`src/rtl/add_accumulator_if.sv`:
```
// add_accumulator_if: the operand-in and result-out handshakes of add_accumulator.
// Ports: in_valid/in_ready/in_data/in_last carry operand beats from upstream;
//        out_valid/out_ready/out_sum/out_overflow/out_count carry the packet result downstream.
interface add_accumulator_if #(
  parameter int N  = 8,
  parameter int CW = 8
);
  logic          in_valid;
  logic          in_ready;
  logic [N-1:0]  in_data;
  logic          in_last;
  logic          out_valid;
  logic          out_ready;
  logic [N-1:0]  out_sum;
  logic          out_overflow;
  logic [CW-1:0] out_count;

  // master: the environment around the accumulator (drives operands, consumes results)
  modport master (
    output in_valid, in_data, in_last, out_ready,
    input  in_ready, out_valid, out_sum, out_overflow, out_count
  );

  // slave: the accumulator itself
  modport slave (
    input  in_valid, in_data, in_last, out_ready,
    output in_ready, out_valid, out_sum, out_overflow, out_count
  );
endinterface

```
`src/rtl/add_accumulator.sv`:
```
// add_accumulator: sums the beats of a packet, reporting sum mod 2^N, sticky carry and beat count.
// Ports: clk, rst (async active-high); bus (slave modport) carries operand beats and packet results.
// Latency: result valid 1 cycle after the last beat is accepted; no new beats while a result waits.

// ripplecarry_adder: N-bit ripple-carry adder built from full-adder cells.
// Ports: a, b operands; c_in carry in; sum N-bit result; c_out carry out of the top bit.
module ripplecarry_adder #(
  parameter int N = 8
) (
  input  logic [N-1:0] a,
  input  logic [N-1:0] b,
  input  logic         c_in,
  output logic [N-1:0] sum,
  output logic         c_out
);
  logic [N:0] carry;

  assign carry[0] = c_in;

  for (genvar i = 0; i < N; i++) begin : g_fa
    assign sum[i]       = a[i] ^ b[i] ^ carry[i];
    assign carry[i + 1] = (a[i] & b[i]) | (carry[i] & (a[i] ^ b[i]));
  end

  assign c_out = carry[N];
endmodule

module add_accumulator #(
  parameter int N  = 8,
  parameter int CW = 8
) (
  input  logic              clk,
  input  logic              rst,
  add_accumulator_if.slave  bus
);
  typedef enum logic {
    ACCUM = 1'b0,
    DONE  = 1'b1
  } state_t;

  localparam logic [CW-1:0] CNT_MAX = {CW{1'b1}};

  state_t        state;
  logic [N-1:0]  acc;
  logic          ovf;
  logic [CW-1:0] cnt;
  logic          in_ready_q;
  logic          out_valid_q;

  logic [N-1:0]  add_sum;
  logic          add_cout;

  // The adder is the only arithmetic source: acc + operand, no carry in.
  ripplecarry_adder #(.N(N)) u_adder (
    .a     (acc),
    .b     (bus.in_data),
    .c_in  (1'b0),
    .sum   (add_sum),
    .c_out (add_cout)
  );

  // Handshake flags are registered alongside the state so in_ready/out_valid
  // never depend combinationally on in_valid or out_ready.
  always_ff @(posedge clk or posedge rst) begin
    if (rst) begin
      state       <= ACCUM;
      acc         <= '0;
      ovf         <= 1'b0;
      cnt         <= '0;
      in_ready_q  <= 1'b1;
      out_valid_q <= 1'b0;
    end else begin
      case (state)
        ACCUM: begin
          // in_ready_q is always 1 here, so in_valid alone means acceptance.
          if (bus.in_valid) begin
            acc <= add_sum;
            ovf <= ovf | add_cout;
            if (cnt != CNT_MAX) begin
              cnt <= cnt + 1'b1;
            end
            if (bus.in_last) begin
              state       <= DONE;
              in_ready_q  <= 1'b0;
              out_valid_q <= 1'b1;
            end
          end
        end
        DONE: begin
          // Result consumed: clear for the next packet. No beat is taken on
          // this edge because in_ready_q is low for all of DONE.
          if (bus.out_ready) begin
            state       <= ACCUM;
            acc         <= '0;
            ovf         <= 1'b0;
            cnt         <= '0;
            in_ready_q  <= 1'b1;
            out_valid_q <= 1'b0;
          end
        end
        default: begin
          state       <= ACCUM;
          acc         <= '0;
          ovf         <= 1'b0;
          cnt         <= '0;
          in_ready_q  <= 1'b1;
          out_valid_q <= 1'b0;
        end
      endcase
    end
  end

  assign bus.in_ready     = in_ready_q;
  assign bus.out_valid    = out_valid_q;
  assign bus.out_sum      = acc;
  assign bus.out_overflow = ovf;
  assign bus.out_count    = cnt;
endmodule

```
`src/flat_wrapper.sv`:
```
// flat-port wrapper written by rule: the top's interface ports become plain ports
module add_accumulator_flat 
#(
  parameter int N  = 8,
  parameter int CW = 8
)
  (clk, rst, bus_in_valid, bus_in_data, bus_in_last, bus_out_ready, bus_in_ready, bus_out_valid, bus_out_sum, bus_out_overflow, bus_out_count);
  add_accumulator_if #(.N(N), .CW(CW)) bus_i ();
  input  logic clk;
  input  logic rst;
  input wire logic [$bits(bus_i.in_valid)-1:0] bus_in_valid;
  input wire logic [$bits(bus_i.in_data)-1:0] bus_in_data;
  input wire logic [$bits(bus_i.in_last)-1:0] bus_in_last;
  input wire logic [$bits(bus_i.out_ready)-1:0] bus_out_ready;
  output wire logic [$bits(bus_i.in_ready)-1:0] bus_in_ready;
  output wire logic [$bits(bus_i.out_valid)-1:0] bus_out_valid;
  output wire logic [$bits(bus_i.out_sum)-1:0] bus_out_sum;
  output wire logic [$bits(bus_i.out_overflow)-1:0] bus_out_overflow;
  output wire logic [$bits(bus_i.out_count)-1:0] bus_out_count;
  assign bus_i.in_valid = bus_in_valid;
  assign bus_i.in_data = bus_in_data;
  assign bus_i.in_last = bus_in_last;
  assign bus_i.out_ready = bus_out_ready;
  assign bus_in_ready = bus_i.in_ready;
  assign bus_out_valid = bus_i.out_valid;
  assign bus_out_sum = bus_i.out_sum;
  assign bus_out_overflow = bus_i.out_overflow;
  assign bus_out_count = bus_i.out_count;
  add_accumulator #(.N(N), .CW(CW)) u_core (.clk(clk), .rst(rst), .bus(bus_i));
endmodule
```
`config.mk`:
```
export PLATFORM = asap7
export DESIGN_NAME = add_accumulator_flat
export DESIGN_NICKNAME = d
export VERILOG_FILES = /design/src/rtl/add_accumulator_if.sv /design/src/rtl/add_accumulator.sv /design/src/flat_wrapper.sv
export SDC_FILE = /design/constraint.sdc
export NUM_CORES = 1
export LEC_CHECK = 0
export BUFFER_PORTS_ARGS = -buffer_cell BUFx2_ASAP7_75t_R
export CAP_MARGIN = 20
export CORE_MARGIN = 0.5
export CORE_UTILIZATION = 40
export CORNER = WC
export CTS_CLUSTER_SIZE = 16
export DETAILED_ROUTE_END_ITERATION = 7
export REMOVE_ABC_BUFFERS = 1
export SKIP_LAST_GASP = 1
export SLEW_MARGIN = 25
export SYNTH_ARGS = -nofsm -noshare
export SYNTH_HDL_FRONTEND = slang
export SYNTH_SLANG_ARGS = --single-unit
```
`constraint.sdc`:
```
# times in ps, capacitances in fF
create_clock -name clk -period 1145 [get_ports clk]
set_input_delay 114.5 -clock clk [delete_from_list [all_inputs] [get_ports clk]]
set_output_delay 114.5 -clock clk [all_outputs]
set_load 1 [all_outputs]
```
`asap7_excerpts/config.mk`:
```
# From asap7/config.mk (excerpt)
# The design's config.mk overrides what is set with ?=.
export DONT_USE_CELLS          = *x1p*_ASAP7* *xp*_ASAP7*
export DONT_USE_CELLS          += SDF* ICG*
export MIN_ROUTING_LAYER       ?= M2
export MIN_CLK_ROUTING_LAYER   ?= M4
export MAX_ROUTING_LAYER       ?= M7
```
`asap7_excerpts/tech.lef`:
```
# From asap7/lef/asap7_tech_1x_201209.lef (excerpt)
LAYER M1
  TYPE ROUTING ;
  DIRECTION VERTICAL ;
  PITCH 0.036 ;
  WIDTH 0.018 ;
END M1
LAYER M2
  TYPE ROUTING ;
  DIRECTION HORIZONTAL ;
  WIDTH 0.018 ;
  PITCH 0.045 0.036 ;
END M2
LAYER M3
  TYPE ROUTING ;
  DIRECTION VERTICAL ;
  PITCH 0.036 ;
  WIDTH 0.018 ;
END M3
LAYER M4
  TYPE ROUTING ;
  DIRECTION HORIZONTAL ;
  PITCH 0.048 ;
  WIDTH 0.024 ;
END M4
LAYER M5
  TYPE ROUTING ;
  DIRECTION VERTICAL ;
  PITCH 0.048 ;
  WIDTH 0.024 ;
END M5
LAYER M6
  TYPE ROUTING ;
  DIRECTION HORIZONTAL ;
  PITCH 0.064 ;
  WIDTH 0.032 ;
END M6
LAYER M7
  TYPE ROUTING ;
  DIRECTION VERTICAL ;
  PITCH 0.064 ;
  WIDTH 0.032 ;
  TYPE ROUTING ;
  DIRECTION VERTICAL ;
END M7
# From asap7/lef/asap7sc7p5t_28_R_1x_220121a.lef (excerpt)
SITE asap7sc7p5t
  CLASS CORE ;
  SIZE 0.054 BY 0.270 ;
END asap7sc7p5t
```
`asap7_excerpts/setRC.tcl`:
```
# From asap7/setRC.tcl (excerpt)
# Resistance in kohm and capacitance in fF, per um of wire. Final timing uses extracted values instead.
set_layer_rc -layer M2 -resistance 4.62311E-02 -capacitance 1.84542E-01
set_layer_rc -layer M3 -resistance 3.63251E-02 -capacitance 1.53955E-01
set_layer_rc -layer M4 -resistance 2.03083E-02 -capacitance 1.89434E-01
set_layer_rc -layer M5 -resistance 1.93005E-02 -capacitance 1.71593E-01
set_layer_rc -layer M6 -resistance 1.18619E-02 -capacitance 1.76146E-01
set_layer_rc -layer M7 -resistance 1.25311E-02 -capacitance 1.47030E-01
set_wire_rc -signal -resistance 3.23151E-02 -capacitance 1.73323E-01
set_wire_rc -clock -resistance 5.13971E-02 -capacitance 1.44549E-01
```
`asap7_excerpts/cells.lib`:
```
/* An excerpt, not the whole library; the values are those that the flow read. Cells: for some kinds
   of gate, the type with the most instances after synthesis of run 1. It also covers part of the
   worst setup path after layout of run 1. Delay tables are given for some arcs of that path, cut to
   the rows and columns near its slews and loads. Of an arc's conditions, only those that set its
   delay on the path are kept. The other tables are samples, cut to their first index points. All
   files have the units and conditions of the first. Everything else is left out. */
/* asap7/lib/NLDM/asap7sc7p5t_INVBUF_RVT_SS_nldm_220122.lib.gz */
library (asap7sc7p5t_INVBUF_RVT_SS_nldm_211120) {
  delay_model : table_lookup;
  capacitive_load_unit (1,ff);
  leakage_power_unit : "1pW";
  time_unit : "1ps";
  voltage_unit : "1V";
  input_threshold_pct_fall : 50;
  input_threshold_pct_rise : 50;
  nom_temperature : 100;
  nom_voltage : 0.63;
  output_threshold_pct_fall : 50;
  output_threshold_pct_rise : 50;
  slew_lower_threshold_pct_fall : 10;
  slew_lower_threshold_pct_rise : 10;
  slew_upper_threshold_pct_fall : 90;
  slew_upper_threshold_pct_rise : 90;
  operating_conditions (PVT_0P63V_100C) {
    process : 1;
    temperature : 100;
    voltage : 0.63;
  }
  lu_table_template (delay_template_7x7_x1) {
    variable_1 : input_net_transition;
    variable_2 : total_output_net_capacitance;
  }
  power_lut_template (power_template_7x7_x1) {
    variable_1 : input_transition_time;
    variable_2 : total_output_net_capacitance;
  }
  cell (INVx1_ASAP7_75t_R) {
    area : 0.04374;
    leakage_power () {
      value : 707.158;
    }
    pin (Y) {
      direction : output;
      function : "!A";
      timing () {
        related_pin : "A";
        timing_sense : negative_unate;
        timing_type : combinational;
        cell_fall (delay_template_7x7_x1) {
          index_1 ("20, 40, 80, 160");
          index_2 ("0.72, 1.44, 2.88, 5.76");
          values ( \
            "13.3213, 17.2632, 24.2587, 38.2193", \
            "17.9629, 23.5335, 31.9242, 45.8725", \
            "24.2246, 32.2549, 44.0278, 61.344", \
            "32.7812, 43.8698, 60.0924, 84.6722" \
          );
        }
      }
      internal_power () {
        related_pin : "A";
        rise_power (power_template_7x7_x1) {
          index_1 ("5, 10, 20");
          index_2 ("0.72, 1.44, 2.88");
          values ( \
            "0.0958784, 0.0973585, 0.0984107", \
            "0.0931376, 0.0952473, 0.0964876", \
            "0.0899971, 0.0914557, 0.09301" \
          );
        }
      }
    }
    pin (A) {
      direction : input;
      capacitance : 0.578766;
      rise_capacitance : 0.578766;
      fall_capacitance : 0.578112;
    }
  }
}
/* asap7/lib/NLDM/asap7sc7p5t_OA_RVT_SS_nldm_211120.lib.gz */
library (asap7sc7p5t_OA_RVT_SS_nldm_211120) {
  lu_table_template (delay_template_7x7_x1) {
    variable_1 : input_net_transition;
    variable_2 : total_output_net_capacitance;
  }
  cell (OA211x2_ASAP7_75t_R) {
    area : 0.11664;
    pin (Y) {
      direction : output;
      function : "(A1 * B * C) + (A2 * B * C)";
      timing () {
        related_pin : "A2";
        timing_sense : positive_unate;
        timing_type : combinational;
        cell_fall (delay_template_7x7_x1) {
          index_1 ("5, 10, 20");
          index_2 ("1.44, 2.88");
          values ( \
            "48.666, 54.7872", \
            "50.0065, 56.1222", \
            "52.4528, 58.554" \
          );
        }
      }
    }
    pin (A1) {
      direction : input;
      capacitance : 0.452518;
      rise_capacitance : 0.450054;
      fall_capacitance : 0.452518;
    }
    pin (A2) {
      direction : input;
      capacitance : 0.481403;
      rise_capacitance : 0.481403;
      fall_capacitance : 0.480953;
    }
    pin (B) {
      direction : input;
      capacitance : 0.364942;
      rise_capacitance : 0.364942;
      fall_capacitance : 0.359935;
    }
    pin (C) {
      direction : input;
      capacitance : 0.375156;
      rise_capacitance : 0.375156;
      fall_capacitance : 0.368269;
    }
  }
}
/* asap7/lib/NLDM/asap7sc7p5t_SEQ_RVT_SS_nldm_220123.lib */
library (asap7sc7p5t_SEQ_RVT_SS_nldm_220123) {
  lu_table_template (delay_template_7x7) {
    variable_1 : input_net_transition;
    variable_2 : total_output_net_capacitance;
  }
  power_lut_template (passive_power_template_7x1) {
    variable_1 : input_transition_time;
  }
  cell (DFFASRHQNx1_ASAP7_75t_R) {
    area : 0.37908;
    leakage_power () {
      value : 4004.39;
    }
    pin (QN) {
      direction : output;
      function : "IQN";
      timing () {
        related_pin : "CLK";
        timing_sense : non_unate;
        timing_type : rising_edge;
        cell_rise (delay_template_7x7) {
          index_1 ("40, 80, 160");
          index_2 ("0.72, 1.44");
          values ( \
            "87.9139, 96.0466", \
            "98.813, 106.946", \
            "114.235, 122.371" \
          );
        }
      }
    }
    pin (CLK) {
      direction : input;
      capacitance : 0.433982;
      rise_capacitance : 0.433982;
      fall_capacitance : 0.433396;
      internal_power () {
        when : "(!D * !RESETN * !SETN * !QN)";
        rise_power (passive_power_template_7x1) {
          index_1 ("5, 10");
          values ( \
            "0.212268, 0.210696" \
          );
        }
      }
    }
    pin (D) {
      direction : input;
      capacitance : 0.527811;
      rise_capacitance : 0.527811;
      fall_capacitance : 0.521693;
    }
    pin (RESETN) {
      direction : input;
      capacitance : 0.704025;
      rise_capacitance : 0.704025;
      fall_capacitance : 0.701066;
    }
    pin (SETN) {
      direction : input;
      capacitance : 1.02641;
      rise_capacitance : 1.02641;
      fall_capacitance : 1.0259;
    }
    ff (IQN,IQNN) {
      clear : "!SETN";
      clocked_on : "CLK";
      next_state : "!D";
      preset : "!RESETN";
    }
  }
}
/* asap7/lib/NLDM/asap7sc7p5t_SIMPLE_RVT_SS_nldm_211120.lib.gz */
library (asap7sc7p5t_SIMPLE_RVT_SS_nldm_211120) {
  lu_table_template (delay_template_7x7_x1) {
    variable_1 : input_net_transition;
    variable_2 : total_output_net_capacitance;
  }
  cell (AND2x2_ASAP7_75t_R) {
    area : 0.08748;
    pin (Y) {
      direction : output;
      function : "(A * B)";
      timing () {
        related_pin : "A";
        timing_sense : positive_unate;
        timing_type : combinational;
        cell_fall (delay_template_7x7_x1) {
          index_1 ("20, 40, 80");
          index_2 ("1.44, 2.88, 5.76");
          values ( \
            "34.9035, 39.6551, 47.6741", \
            "42.3114, 47.0452, 55.0957", \
            "54.4402, 59.4088, 67.629" \
          );
        }
      }
    }
    pin (A) {
      direction : input;
      capacitance : 0.447496;
      rise_capacitance : 0.447496;
      fall_capacitance : 0.437154;
    }
    pin (B) {
      direction : input;
      capacitance : 0.490388;
      rise_capacitance : 0.489888;
      fall_capacitance : 0.490388;
    }
  }
  cell (FAx1_ASAP7_75t_R) {
    area : 0.20412;
    leakage_power () {
      value : 2874.07;
    }
    pin (CON) {
      direction : output;
      function : "(!A * !B) + (!A * !CI) + (!B * !CI)";
      timing () {
        related_pin : "CI";
        timing_sense : negative_unate;
        timing_type : combinational;
        when : "(!A * B)";
        cell_rise (delay_template_7x7_x1) {
          index_1 ("10, 20, 40");
          index_2 ("0.72, 1.44, 2.88, 5.76");
          values ( \
            "29.31, 38.8267, 57.3897, 94.336", \
            "32.0129, 41.5366, 60.1928, 97.097", \
            "38.159, 47.5405, 66.3862, 103.154" \
          );
        }
      }
    }
    pin (SN) {
      direction : output;
      function : "(A * B * !CI) + (A * !B * CI) + (!A * B * CI) + (!A * !B * !CI)";
    }
    pin (A) {
      direction : input;
      capacitance : 1.68142;
      rise_capacitance : 1.68142;
      fall_capacitance : 1.67812;
    }
    pin (B) {
      direction : input;
      capacitance : 1.83977;
      rise_capacitance : 1.83875;
      fall_capacitance : 1.83977;
    }
    pin (CI) {
      direction : input;
      capacitance : 1.3961;
      rise_capacitance : 1.3915;
      fall_capacitance : 1.3961;
    }
  }
  cell (NOR2x1_ASAP7_75t_R) {
    area : 0.08748;
    pin (Y) {
      direction : output;
      function : "(!A * !B)";
      timing () {
        related_pin : "A";
        timing_sense : negative_unate;
        timing_type : combinational;
        cell_rise (delay_template_7x7_x1) {
          index_1 ("20, 40");
          index_2 ("0.72, 1.44");
          values ( \
            "18.4022, 23.1218", \
            "22.2957, 27.9085" \
          );
        }
      }
    }
    pin (A) {
      direction : input;
      capacitance : 0.940205;
      rise_capacitance : 0.913092;
      fall_capacitance : 0.940205;
    }
    pin (B) {
      direction : input;
      capacitance : 0.955654;
      rise_capacitance : 0.955654;
      fall_capacitance : 0.953931;
    }
  }
  cell (XOR2x2_ASAP7_75t_R) {
    area : 0.16038;
    pin (Y) {
      direction : output;
      function : "(A * !B) + (!A * B)";
      timing () {
        related_pin : "A";
        timing_sense : positive_unate;
        timing_type : combinational;
        when : "!B";
        cell_rise (delay_template_7x7_x1) {
          index_1 ("40, 80, 160");
          index_2 ("1.44, 2.88");
          values ( \
            "41.1079, 47.035", \
            "48.9718, 55.1369", \
            "60.6174, 67.0474" \
          );
        }
      }
    }
    pin (A) {
      direction : input;
      capacitance : 0.847255;
      rise_capacitance : 0.783507;
      fall_capacitance : 0.847255;
    }
    pin (B) {
      direction : input;
      capacitance : 0.901156;
      rise_capacitance : 0.901156;
      fall_capacitance : 0.893152;
    }
  }
}
```
; Word level (Yosys, flattened, before mapping)
; Cells that the tools add are included.
; W data, S select, Z words.
[classes]
reduce_logical = 3
bitwise = 39
addsub = 1
n_mux = 20
eq_ne = 5
[ops]
columns = operator, n
row1 = $mux W8, 4
row2 = $pmux W8 S2, 2
row3 = $and A1 B1 Y1, 15
row4 = $xor A1 B1 Y1, 15
row5 = $mux W1, 10
row6 = $add A8 B1 Y8 const B, 1
row7 = $ne A8 B8 Y1 const B, 1
row8 = $or A1 B1 Y1, 8
row9 = $pmux W1 S2, 4
row10 = $ne A2 B2 Y1 const B, 3
row11 = $reduce_and A3 Y1, 2
row12 = $ne A2 B1 Y1 const B, 1
row13 = $reduce_and A2 Y1, 1
row14 = $not A1 Y1, 1
[word_totals]
wordCells = 74
input_bits = 13
regBits = 20

; Logic depth before layout (Yosys ltp)
; Gate-level depths: netlist of run 1.
[depth]
depth_word = 18
ltp_mapped = 17
depth_no_buf = 17

; Hierarchy
; Synthesis of run 1 repeated with hierarchy kept, for this count alone.
[unflattened]
hier_cells = 133
hier_area_um2 = 17.875
[by_module_without_submodules]
columns = mod, area_each_um2, n_inst, cells_each, seq_area_each_um2
row1 = add_accumulator, 15.076, 1, 109, 7.582
row2 = ripplecarry_adder, 2.799, 1, 24, 0.000

; Worst setup path before layout of run 1
; Ideal clock, no wire load.
[synth_timing]
path_kind = input -> register
start = input bus_in_data[0]
end = register u_core.acc[7], in the netlist u_core.bus.out_sum[7]
required_ps = 1110.0
n_path_buf = 0
arrival_time_ps = 595.6
setup_slack_ps = 514.4
path_stages = 16
cell_sequence = AND2x2 FAx1 INVx1 FAx1 INVx1 FAx1 INVx1 FAx1 INVx1 FAx1 INVx1 FAx1 XOR2x2 INVx1 OA211x2 NOR2x1
[synth_between]
elab_chain_cells = 16
[synth_rtl]
columns = element, line_no
row1 = start: declaration, flat_wrapper.sv:12  ; input wire logic [$bits(bus_i.in_data)-1:0] bus_in_data;
row2 = $and A1 B1 Y1 (2 in series), add_accumulator.sv:22  ; assign carry[i + 1] = (a[i] & b[i]) | (carry[i] & (a[i] ^ b[i]));
row3 = $or A1 B1 Y1, add_accumulator.sv:22
row4 = $and A1 B1 Y1, add_accumulator.sv:22
row5 = $or A1 B1 Y1, add_accumulator.sv:22
row6 = $and A1 B1 Y1, add_accumulator.sv:22
row7 = $or A1 B1 Y1, add_accumulator.sv:22
row8 = $and A1 B1 Y1, add_accumulator.sv:22
row9 = $or A1 B1 Y1, add_accumulator.sv:22
row10 = $and A1 B1 Y1, add_accumulator.sv:22
row11 = $or A1 B1 Y1, add_accumulator.sv:22
row12 = $and A1 B1 Y1, add_accumulator.sv:22
row13 = $or A1 B1 Y1, add_accumulator.sv:22
row14 = $xor A1 B1 Y1, add_accumulator.sv:21  ; assign sum[i] = a[i] ^ b[i] ^ carry[i];
row15 = $mux W8, add_accumulator.sv:76  ; if (bus.in_valid) begin
row16 = $pmux W8 S2, add_accumulator.sv:73  ; case (state)
row17 = end signal: assignment, add_accumulator.sv:77  ; acc <= add_sum;
row18 = end: declaration, add_accumulator.sv:44  ; logic [N-1:0] acc;
; No other way between the ends. The select of a mux whose other input is x is not followed.
; A chain may end at the register's enable or synchronous reset.

; Worst setup path in the final report of run 1
[layout_timing]
start = register u_core.acc[0], in the netlist u_core.bus.out_sum[0]
end = register u_core.acc[7], in the netlist u_core.bus.out_sum[7]
[layout_between]
elab_chain_cells = 16
[layout_rtl]
columns = element, line_no
row1 = $and A1 B1 Y1 (2 in series), add_accumulator.sv:22
row2 = $or A1 B1 Y1, add_accumulator.sv:22
row3 = $and A1 B1 Y1, add_accumulator.sv:22
row4 = $or A1 B1 Y1, add_accumulator.sv:22
row5 = $and A1 B1 Y1, add_accumulator.sv:22
row6 = $or A1 B1 Y1, add_accumulator.sv:22
row7 = $and A1 B1 Y1, add_accumulator.sv:22
row8 = $or A1 B1 Y1, add_accumulator.sv:22
row9 = $and A1 B1 Y1, add_accumulator.sv:22
row10 = $or A1 B1 Y1, add_accumulator.sv:22
row11 = $and A1 B1 Y1, add_accumulator.sv:22
row12 = $or A1 B1 Y1, add_accumulator.sv:22
row13 = $xor A1 B1 Y1, add_accumulator.sv:21
row14 = $mux W8, add_accumulator.sv:76
row15 = $pmux W8 S2, add_accumulator.sv:73
; No other way between the ends. The select of a mux whose other input is x is not followed.

; The excerpt's cells in the synthesized netlist of run 1
[synth_cells_by_type]
columns = cell_type, n, area_um2
row1 = INVx1, 29, 1.268
row2 = DFFASRHQNx1, 20, 7.582
row3 = FAx1, 6, 1.225
row4 = AND2x2, 3, 0.262
row5 = OA211x2, 2, 0.233
row6 = NOR2x1, 2, 0.175
row7 = XOR2x2, 1, 0.160
row8 = other types (24), 56, 5.890
row9 = all cells, 119, 16.796

; Worst setup path after layout of run 1, arc by arc
; With extracted wires. A load is pins plus wire; the timer also models wire resistance, so a delay can differ from the table's value at that load.
[layout_launch]
path_kind = register -> register
launch_clk_at_ps = 66.7
[layout_path_arcs]
columns = cell_type, arc, edge_in_out, wire_delay_in_ps, input_transition_ps, output_load_fF, cell_delay_ps, t_out_ps
row1 = DFFASRHQNx1, CLK->QN, rise->rise, 0.0, 49.8, 1.24, 96.4, 163.1
row2 = INVx1, A->Y, rise->fall, 0.1, 37.9, 1.78, 24.7, 187.9
row3 = AND2x2, A->Y, fall->fall, 0.1, 27.1, 1.48, 37.6, 225.6
row4 = FAx1, CI->CON, fall->rise, 0.1, 15.7, 0.67, 30.2, 255.9
row5 = INVx1, A->Y, rise->fall, 0.0, 54.6, 1.49, 27.0, 283.0
row6 = FAx1, CI->CON, fall->rise, 0.1, 28.5, 0.63, 33.4, 316.5
row7 = INVx1, A->Y, rise->fall, 0.0, 53.6, 1.50, 26.9, 343.4
row8 = FAx1, CI->CON, fall->rise, 0.1, 28.3, 0.66, 33.7, 377.3
row9 = INVx1, A->Y, rise->fall, 0.0, 54.4, 1.59, 27.6, 404.9
row10 = FAx1, CI->CON, fall->rise, 0.2, 29.4, 0.66, 34.1, 439.2
row11 = INVx1, A->Y, rise->fall, 0.0, 54.3, 1.54, 27.3, 466.6
row12 = FAx1, CI->CON, fall->rise, 0.1, 28.9, 0.62, 33.5, 500.2
row13 = INVx1, A->Y, rise->fall, 0.0, 53.6, 1.46, 26.6, 526.8
row14 = FAx1, CI->CON, fall->rise, 0.1, 27.8, 1.55, 45.3, 572.2
row15 = XOR2x2, A->Y, rise->rise, 0.1, 75.5, 1.40, 47.9, 620.2
row16 = INVx1, A->Y, rise->fall, 0.1, 20.5, 0.59, 12.7, 633.0
row17 = OA211x2, A2->Y, fall->fall, 0.0, 11.6, 1.04, 48.7, 681.8
row18 = NOR2x1, A->Y, fall->rise, 0.1, 23.0, 0.57, 18.0, 699.8
[layout_capture]
arrival_time_ps = 699.9
required_ps = 1187.3
setup_slack_ps = 487.4

==> key figures, run 1 <==
Run status
  • Status: finished clean

Route
  • WL M4: 24 µm
  • Via count: 1232
  • Wire per inst: 1.38 µm
  • M3 wire len: 145 µm
  • Routed vias/inst: 5.84
  • Routed wire length: 292 µm
  • Uppermost layer routed: M5
  • Detailed Routing Iterations Pass 1: 2
  • M2 Routed Length: 110 µm
  • Drt initial violations: 38
  • Final ANT Viol Nets: 0
  • # DRC: 0

Layout
  • Share of cells above drive strength 1: 28.5%
  • Most common cell after layout, fill and taps aside: BUFx2
  • Most frequent cells in the layout: BUFx2 (35), INVx1 (29), DFFASRHQNx1 (20), TIEHIx1 (20)
  • Non-Filler Instances: 211
  • Fin nets: 186
  • Synthesis-to-finish area growth: 23.9%
  • # diodes: 0
  • Final Core Density: 52.1%

Synthesis
  • Syn Std Cell Area: 16.8 µm²
  • Ranking of synthesized cells by area: DFFASRHQNx1 (45%), INVx1 (7.6%), FAx1 (7.3%)
  • Unique masters post-synth: 31
  • Syn_area_per_cell: 0.141 µm²
  • FF+latch count, synth: 20
  • Area share of the largest cell type after synthesis: 45.1%
  • Synth Warn #: 1
  • Post-synthesis sequential area ratio: 45.1%
  • Post-Synthesis Cells: 119
  • Largest area contributor in the synthesized netlist: DFFASRHQNx1

Worst setup path
  • R2r worst-path depth: 17
  • Reg2reg setup slack: 487 ps
  • Origin of the critical flop-to-flop path: u_core.bus.out_sum[0]
  • WS Path Type: flip-flop to flip-flop
  • CP Max Fanout: 3
  • R2r endpoint: u_core.bus.out_sum[7]
  • Crit. End Element: flip-flop
  • Arrival @ worst endpoint: 700 ps
  • Crit start category: flip-flop
  • WP data required: 1187 ps

Hold path
  • Cell depth of the worst hold path: 2
  • WHS Endpoint: u_core.state
  • HP Class: primary input to flip-flop
  • Worst Hold Launch: bus_in_last

Place
  • Post-DP HPWL: 225 µm
  • Post-Place Worst Slack: 454 ps
  • Cells after DPL: 208
  • Port Buffers: 31
  • Gpl congestion: 0.481

Timing
  • Hold WS: 72.0 ps
  • Worst slew pin tran: 192 ps
  • Final worst slack: 487 ps
  • Final min period: 658 ps
  • RSZ-0062 raised after global routing: no
  • Final Hold Fails: 0
  • Final Setup Violations: 0
  • Slew Limit Fails: 0
  • F_max: 1.52 GHz
  • Setup TNS: 0 ps
  • Fin crit share: 57.4%
  • Clock Skews: 5.68 ps
  • Slew headroom: 40.1%

Clocking
  • Clock latency at the later pin of the worst-skew pair: 67 ps
  • Htree depth: 1
  • Maximum clock path buffer count: 2
  • Hold buffers post-CTS: 0
  • Clock Sinks: 20
  • Cts repair resizes: 0
  • Inserted Clock Buffers: 3
  • TritonCTS clock tree: built
  • CTS root buf: BUFx2
  • Post-CTS Setup Repair Bufs: 0
  • Worst-path clk slew: 50 ps

Die
  • Row count: 23
  • Die Height: 7.48 µm
  • Die area: 56.0 µm²
  • Die span in x: 7.48 µm
  • Core box area: 39.9 µm²
  • Starting Density: 42.1%
  • # IOs: 32

Global routing
  • Largest net degree at the start of global routing: 21
  • Overflow left after global routing: 0
  • Total global-route track usage: 7.19%
  • Vias in the first global route: 1257
  • First-pass GRT wire length: 520 µm

Run
  • Max-Cap Viols: 0

Power and ir drop
  • Worst VDD drop: 0.816 mV
  • Leakage: 167 nW
  • Pwr Density: 3420 nW/µm²
## layer usage
layer | global-route usage, % | vias up
M3 | 14.0 | 86
M4 | 1.92 | 23
M2 | 16.6 | 671
M6 | 0 | 0
M1 | - | 452
M7 | 0 | -
M5 | 2.72 | 0
## final cells by class
cell class	count	area (µm²)
multi-input combinational	60	7.13
tie	20	0.875
timing repair buffer	32	2.33
tap	46	1.34
fill	240	19.1
clock buffer	3	0.219
inverter	30	1.33
sequential	20	7.58
## where the power goes
part           internal [mW]  switching (mW)
registers             0.0233         0.00568
clock network        0.00213         0.00462
logic                 0.0177          0.0177
total                 0.0431          0.0279
## stage by stage
stage                     total power [mW]  cell area [µm²]
after floorplan                     0.0551             16.9
after global placement              0.0647             20.6
after detailed placement            0.0652             20.6
after CTS                           0.0718             20.8
after global routing                0.0746             20.8
final                               0.0712             20.8
## state kept, by name, summed over array words and instances (netlist names)
name                     cells
u_core.bus.out_valid         1
u_core.bus.in_ready          1
u_core.bus.out_count         8
u_core.bus.out_sum           8
u_core.state                 1
u_core.bus.out_overflow      1
## kinds of logic after synthesis
family,after synthesis,share of synthesized area [%]
simple gates,22,12.3
other cells,1,0.260
buf+inv,38,12.2
xor+xnor,1,0.955
compound gates,30,21.1
fa+ha+maj,7,8.07
flops,20,45.1
## Yosys cell counts
cell,instances
AND5x1,2
INVx1,29
OAI22x1,6
OR4x2,1
XOR2x2,1
OA211x2,2
BUFx4f,1
OR5x1,1
OR2x2,1
OR4x1,1
AO21x1,6
AOI21x1,1
AND3x1,1
DFFASRHQNx1,20
TIEHIx1,1
NAND2x1,4
AND2x2,3
AO22x1,3
OR3x1,5
AOI22x1,1
BUFx6f,1
AND4x1,1
BUFx2,5
MAJx2,1
OA21x2,2
NOR2x1,2
FAx1,6
AO32x1,5
INVx2,1
BUFx3,1
OAI21x1,4
## worst max path at each step
stage	cells past startpoint	endpoint	startpoint
floorplan	16	u_core.bus.out_sum[7]	bus_in_data[0]
global placement	17	u_core.bus.out_sum[7]	bus_in_data[0]
detailed placement	17	u_core.bus.out_sum[7]	bus_in_data[0]
CTS	17	u_core.bus.out_sum[7]	u_core.bus.out_sum[0]
global route	17	u_core.bus.out_sum[7]	u_core.bus.out_sum[0]
finish	17	u_core.bus.out_sum[7]	u_core.bus.out_sum[0]
## worst max-delay path, cell delays in order (launching register included)
cell	delay, ps
DFFASRHQNx1	96
INVx1	25
AND2x2	38
FAx1	30
INVx1	27
FAx1	33
INVx1	27
FAx1	34
INVx1	28
FAx1	34
INVx1	27
FAx1	33
INVx1	27
FAx1	45
XOR2x2	48
INVx1	13
OA211x2	49
NOR2x1	18
Note: power is estimated with default switching activity, not from simulation.
==> inputs of run 2 (changes only) <==
--- a/config.mk
+++ b/config.mk
@@ -12,6 +12,7 @@
 export CORNER = WC
 export CTS_CLUSTER_SIZE = 16
 export DETAILED_ROUTE_END_ITERATION = 7
+export PLACE_DENSITY = 0.66
 export REMOVE_ABC_BUFFERS = 1
 export SKIP_LAST_GASP = 1
 export SLEW_MARGIN = 25
==> constraint.sdc (replaced) <==
# times in ps, capacitances in fF
create_clock -name clk -period 575 [get_ports clk]
set_input_delay 57.5 -clock clk [delete_from_list [all_inputs] [get_ports clk]]
set_output_delay 57.5 -clock clk [all_outputs]
set_load 1 [all_outputs]
==> key figures, run 2 (same netlist as run 1, synthesis figures left out) <==
Run status
  • Status: complete, but fails checks (was finished clean)
  • Violated checks: negative setup slack

Clocking
  • CTS root buf: BUFx2 (unchanged)
  • Worst-path clk slew: 55 ps (was 50 ps)
  • Maximum clock path buffer count: 2 (unchanged)
  • Clock latency at the later pin of the worst-skew pair: 69 ps (was 67 ps)
  • Hold buffers post-CTS: 0 (unchanged)
  • Clock Sinks: 20 (unchanged)
  • Htree depth: 1 (unchanged)
  • TritonCTS clock tree: built (unchanged)
  • Inserted Clock Buffers: 3 (unchanged)

Route
  • Wire per inst: 1.40 µm (was 1.38 µm)
  • Drt initial violations: 16 (was 38)
  • Via count: 1263 (was 1232)
  • Routed vias/inst: 5.71 (was 5.84)
  • # DRC: 0 (unchanged)
  • Detailed Routing Iterations Pass 1: 3 (was 2)
  • Final ANT Viol Nets: 0 (unchanged)
  • Routed wire length: 309 µm (was 292 µm)

Timing
  • F_max: 1.54 GHz (was 1.52 GHz)
  • Clock Skews: 7.20 ps (was 5.68 ps)
  • Final min period: 650 ps (was 658 ps)
  • Slew headroom: 43.2% (was 40.1%)
  • Hold WS: 12.5 ps (was 72.0 ps)
  • Slew Limit Fails: 0 (unchanged)
  • Worst slew pin tran: 182 ps (was 192 ps)
  • Fin crit share: 113% (was 57.4%)
  • Final Setup Violations: 3 (was 0)
  • Final worst slack: -74.9 ps (was 487 ps)
  • Final Hold Fails: 0 (unchanged)
  • RSZ-0062 raised after global routing: yes (was no)

Worst setup path
  • WP data required: 620 ps (was 1187 ps)
  • R2r worst-path depth: 17 (unchanged)
  • Reg2reg setup slack: -75 ps (was 487 ps)
  • Arrival @ worst endpoint: 694 ps (was 700 ps)
  • Crit. End Element: flip-flop (unchanged)
  • WS Path Type: flip-flop to flip-flop (unchanged)
  • Origin of the critical flop-to-flop path: u_core.bus.out_sum[0] (unchanged)
  • CP Max Fanout: 2 (was 3)
  • Crit start category: flip-flop (unchanged)
  • R2r endpoint: u_core.bus.out_sum[7] (unchanged)

Layout
  • Share of cells above drive strength 1: 33.1% (was 28.5%)
  • Most frequent cells in the layout: BUFx2 (44), INVx1 (28), DFFASRHQNx1 (20), TIEHIx1 (20) (was BUFx2 (35), INVx1 (29), DFFASRHQNx1 (20), TIEHIx1 (20))
  • Fin nets: 195 (was 186)
  • Fill count: 213 (was 240)
  • Synthesis-to-finish area growth: 28.9% (was 23.9%)
  • Most common cell after layout, fill and taps aside: BUFx2 (unchanged)
  • Cell area after layout: 21.7 µm² (was 20.8 µm²)
  • # diodes: 0 (unchanged)

Hold path
  • Cell depth of the worst hold path: 2 (unchanged)
  • WHS Endpoint: u_core.state (unchanged)
  • Worst Hold Launch: bus_in_last (unchanged)
  • HP Class: primary input to flip-flop (unchanged)

Die
  • Die area: 56.0 µm² (unchanged)
  • Die span in x: 7.48 µm (unchanged)
  • Die Height: 7.48 µm (unchanged)
  • Row count: 23 (unchanged)
  • Core box area: 39.9 µm² (unchanged)
  • Starting Density: 42.1% (unchanged)
  • # IOs: 32 (unchanged)

Power and ir drop
  • Leakage: 179 nW (was 167 nW)
  • Worst VDD drop: 1.86 mV (was 0.816 mV)
  • Pwr Density: 7100 nW/µm² (was 3420 nW/µm²)

Global routing
  • First-pass GRT wire length: 531 µm (was 520 µm)
  • Vias in the first global route: 1276 (was 1257)
  • Largest net degree at the start of global routing: 14 (was 21)
  • Overflow left after global routing: 0 (unchanged)
  • Total global-route track usage: 7.27% (was 7.19%)

Place
  • Post-Place Worst Slack: -75.0 ps (was 454 ps)
  • Port Buffers: 31 (unchanged)
  • Placed Area: 21.0 µm² (was 20.6 µm²)
  • Post-DP HPWL: 246 µm (was 225 µm)
  • Gpl congestion: 0.477 (was 0.481)

Run
  • Max-Cap Viols: 0 (unchanged)
-- run 2: worst max path at each step --
stage,start,endpoint,slack [ps],cells past startpoint
final,u_core.bus.out_sum[0],u_core.bus.out_sum[7],-75,17
after global routing,u_core.bus.out_sum[0],u_core.bus.out_sum[7],-110,17
after CTS,u_core.bus.out_sum[0],u_core.bus.out_sum[7],-83,17
after detailed placement,u_core.bus.out_sum[0],u_core.bus.out_sum[7],-75,17
after global placement,u_core.bus.out_sum[0],u_core.bus.out_sum[7],-63,17
after floorplan,u_core.bus.out_sum[0],u_core.bus.out_sum[7],-55,17
-- run 2: critical path: stages, from the launching register on --
cell and delay (ps):
DFFASRHQNx1 97, INVx1 20, AND2x2 35, FAx1 30, INVx1 28, FAx1 35, INVx1 27, FAx1 34
INVx1 27, FAx1 35, INVx1 27, FAx1 33, INVx1 26, FAx1 44, XOR2x2 47, INVx1 12
OA211x2 48, NOR2x1 19
-- run 2: report_power, final --
part           total [mW]  switching, mW  internal (mW)  leakage, nW
clock              0.0186        0.00979        0.00877         6.13
sequential         0.0572         0.0108         0.0463         45.6
combinational      0.0779         0.0379         0.0399          128
-- run 2: metrics by stage --
step	setup TNS (ps)	instances	total power [mW]	util, %
floorplan	-82.9	130	0.110	-
global placement	-103	214	0.132	52.7
detailed placement	-139	214	0.134	52.7
CTS	-151	219	0.153	53.9
global route	-253	221	0.160	54.3
finish	-150	221	0.154	54.3
-- run 2: cell type report --
type	instances	area (µm²)	share of cell area, %
sequential	20	7.58	35.0
multi-input combinational	60	7.13	32.9
timing repair buffer	41	2.99	13.8
inverter	30	1.34	6.20
tap	46	1.34	6.20
tie	20	0.875	4.04
clock buffer	4	0.394	1.82
-- run 2: routing by layer --
metal  global-route usage (%)  routed length [µm]  up-vias
M5                       3.26                  15        0
M1                          -                   -      471
M6                          0                   0        0
M3                       15.0                 162       79
M4                       1.55                  23       24
M2                       15.7                 107      689
M7                          0                   0        -
-- run 2: what timing repair did --
item / 4_1_cts / 5_1_grt
endpoints found under the setup margin: 3 / 3
pin swaps: 2 / 0
gates resized for setup: 0 / 1
setup buffers: 1 / 2
==> inputs of run 3 (changes only) <==
--- a/config.mk
+++ b/config.mk
@@ -7,15 +7,17 @@
 export LEC_CHECK = 0
 export BUFFER_PORTS_ARGS = -buffer_cell BUFx2_ASAP7_75t_R
 export CAP_MARGIN = 20
-export CORE_MARGIN = 0.5
+export CORE_MARGIN = 1
 export CORE_UTILIZATION = 40
 export CORNER = WC
 export CTS_CLUSTER_SIZE = 16
 export DETAILED_ROUTE_END_ITERATION = 7
 export PLACE_DENSITY = 0.66
 export REMOVE_ABC_BUFFERS = 1
+export SETUP_SLACK_MARGIN = 30.0
 export SKIP_LAST_GASP = 1
 export SLEW_MARGIN = 25
 export SYNTH_ARGS = -nofsm -noshare
 export SYNTH_HDL_FRONTEND = slang
 export SYNTH_SLANG_ARGS = --single-unit
+export TNS_END_PERCENT = 5
==> key figures, run 3 (same netlist as run 1, synthesis figures left out) <==
Run status
  • Status: complete, but fails checks (unchanged)
  • Violated checks: negative setup slack (unchanged)

Clocking
  • Clock latency at the later pin of the worst-skew pair: 66 ps (was 69 ps)
  • Htree depth: 1 (unchanged)
  • Maximum clock path buffer count: 2 (unchanged)
  • Worst-path clk slew: 48 ps (was 55 ps)
  • Inserted Clock Buffers: 3 (unchanged)
  • Clock Sinks: 20 (unchanged)
  • Cts repair resizes: 0 (unchanged)
  • TritonCTS clock tree: built (unchanged)
  • CTS root buf: BUFx2 (unchanged)

Worst setup path
  • Critical path's slowest cell: DFFASRHQNx1 (unchanged)
  • WS Path Type: flip-flop to flip-flop (unchanged)
  • Crit start category: flip-flop (unchanged)
  • CP most frequent cell: INVx1 (unchanged)
  • Worst stage delay on the critical path: 97 ps (about the same)
  • Crit. End Element: flip-flop (unchanged)
  • CP Max Fanout: 2 (unchanged)
  • Worst-path cell chain: INVx1, AND2x2, FAx1, INVx1, FAx1, INVx1, FAx1, INVx1, FAx1, INVx1, FAx1, INVx1, FAx1, XOR2x2, INVx1, OA211x2, NOR2x1 (unchanged)
  • WP data required: 614 ps (was 620 ps)
  • Arrival @ worst endpoint: 694 ps (about the same)

Place
  • Placed Area: 21.0 µm² (unchanged)
  • Port Buffers: 31 (unchanged)
  • Gpl congestion: 0.508 (was 0.477)
  • Post-DP HPWL: 263 µm (was 246 µm)

Timing
  • Clock Skews: 6.37 ps (was 7.20 ps)
  • Final Setup Violations: 3 (unchanged)
  • RSZ-0062 raised after global routing: yes (unchanged)
  • Slew Limit Fails: 0 (unchanged)
  • Hold WS: 16.4 ps (was 12.5 ps)
  • Slew headroom: 42.1% (was 43.2%)
  • F_max: 1.53 GHz (was 1.54 GHz)
  • Final min period: 655 ps (was 650 ps)
  • Worst slew pin tran: 185 ps (was 182 ps)
  • Final Hold Fails: 0 (unchanged)
  • Fin crit share: 114% (was 113%)
  • Final worst slack: -79.5 ps (was -74.9 ps)

Run
  • Max-Cap Viols: 0 (unchanged)

Die
  • Core box area: 39.9 µm² (unchanged)
  • Die area: 71.9 µm² (was 56.0 µm²)
  • Row count: 23 (unchanged)
  • # IOs: 32 (unchanged)
  • Starting Density: 42.1% (unchanged)
  • Die span in x: 8.48 µm (was 7.48 µm)
  • Die Height: 8.48 µm (was 7.48 µm)

Global routing
  • Overflow left after global routing: 0 (unchanged)
  • First-pass GRT wire length: 543 µm (was 531 µm)
  • Vias in the first global route: 1234 (was 1276)
  • Total global-route track usage: 6.04% (was 7.27%)
  • Largest net degree at the start of global routing: 15 (was 14)

Route
  • Routed wire length: 330 µm (was 309 µm)
  • Via count: 1267 (was 1263)
  • Routed vias/inst: 5.79 (was 5.71)
  • # DRC: 0 (unchanged)
  • Detailed Routing Iterations Pass 1: 2 (was 3)
  • Drt initial violations: 48 (was 16)
  • Final ANT Viol Nets: 0 (unchanged)
  • Wire per inst: 1.51 µm (was 1.40 µm)

Layout
  • Synthesis-to-finish area growth: 27.3% (was 28.9%)
  • Most frequent cells in the layout: BUFx2 (43), INVx1 (29), DFFASRHQNx1 (20), TIEHIx1 (20) (was BUFx2 (44), INVx1 (28), DFFASRHQNx1 (20), TIEHIx1 (20))
  • Share of cells above drive strength 1: 31.8% (was 33.1%)
  • Cell area after layout: 21.4 µm² (was 21.7 µm²)
  • # diodes: 0 (unchanged)
  • Most common cell after layout, fill and taps aside: BUFx2 (unchanged)
  • Fin nets: 194 (was 195)

Power and ir drop
  • Leakage: 175 nW (was 179 nW)
  • Worst VDD drop: 1.63 mV (was 1.86 mV)
  • Pwr Density: 6860 nW/µm² (was 7100 nW/µm²)

Hold path
  • HP Class: primary input to flip-flop (unchanged)
==> run 3: path summary, 6_finish.rpt <==
kind / from / end / slack (ps) / cells after the start
setup / recovery: u_core.bus.out_sum[0] / u_core.bus.out_sum[7] / -80 / 17
hold / removal: bus_in_last / u_core.state / 16 / 2
setup reg to reg: u_core.bus.out_sum[0] / u_core.bus.out_sum[7] / -80 / 17
hold reg to reg: u_core.bus.out_sum[5] / u_core.bus.out_sum[5] / 84 / 1
max in group asynchronous: rst / u_core.bus.out_count[4] / 425 / 4
min in group asynchronous: rst / u_core.state / 30 / 3
==> run 3: area by class of cell <==
type                            count  area, µm²
Tap cell                           46       1.34
Inverter                           30       1.33
Multi-Input combinational cell     60       7.13
Sequential cell                    20       7.58
Clock buffer                        3      0.219
Tie cell                           20      0.875
Fill cell                         227       18.5
Timing Repair Buffer               40       2.92
==> run 3: metal layers <==
layer,GRT usage [%],vias to the layer above,wire (µm)
M6,0,0,0
M4,2.44,25,27
M7,0,-,0
M3,13.1,70,175
M2,11.8,704,108
M5,2.00,0,19
M1,-,468,-
==> run 3: critical path: cells and delay by family (launching register included) <==
kind	cells	cell delay (ps)
DFF	1	97
and+or+nand+nor	2	54
buffers and inverters	7	168
AOI/OAI and AO/OA	1	49
adders and majority gates	6	211
xor gates and xnor gates	1	47
==> run 3: report_power, final <==
group	total [mW]	switching [mW]	internal (mW)
Combinational	0.0767	0.0380	0.0386
Sequential	0.0572	0.0108	0.0464
Clock	0.0129	0.00865	0.00423
==> run 3: per-stage QoR <==
step                std cells  power (mW)  utilization, %  TNS, ps  worst slack [ps]
finish                    219       0.147            53.6     -151             -79.5
global placement          214       0.132            52.7     -108             -64.6
CTS                       217       0.147            53.2     -179             -88.4
global route              219       0.154            53.6     -256              -115
floorplan                 130       0.110               -    -82.9             -55.1
detailed placement        214       0.134            52.7     -141             -76.4
==> run 3: timing repair <==
item	in CTS	in global routing
hold buffers	0	1
setup endpoints to repair	3	4
hold endpoints to repair	0	5
setup buffers	0	1
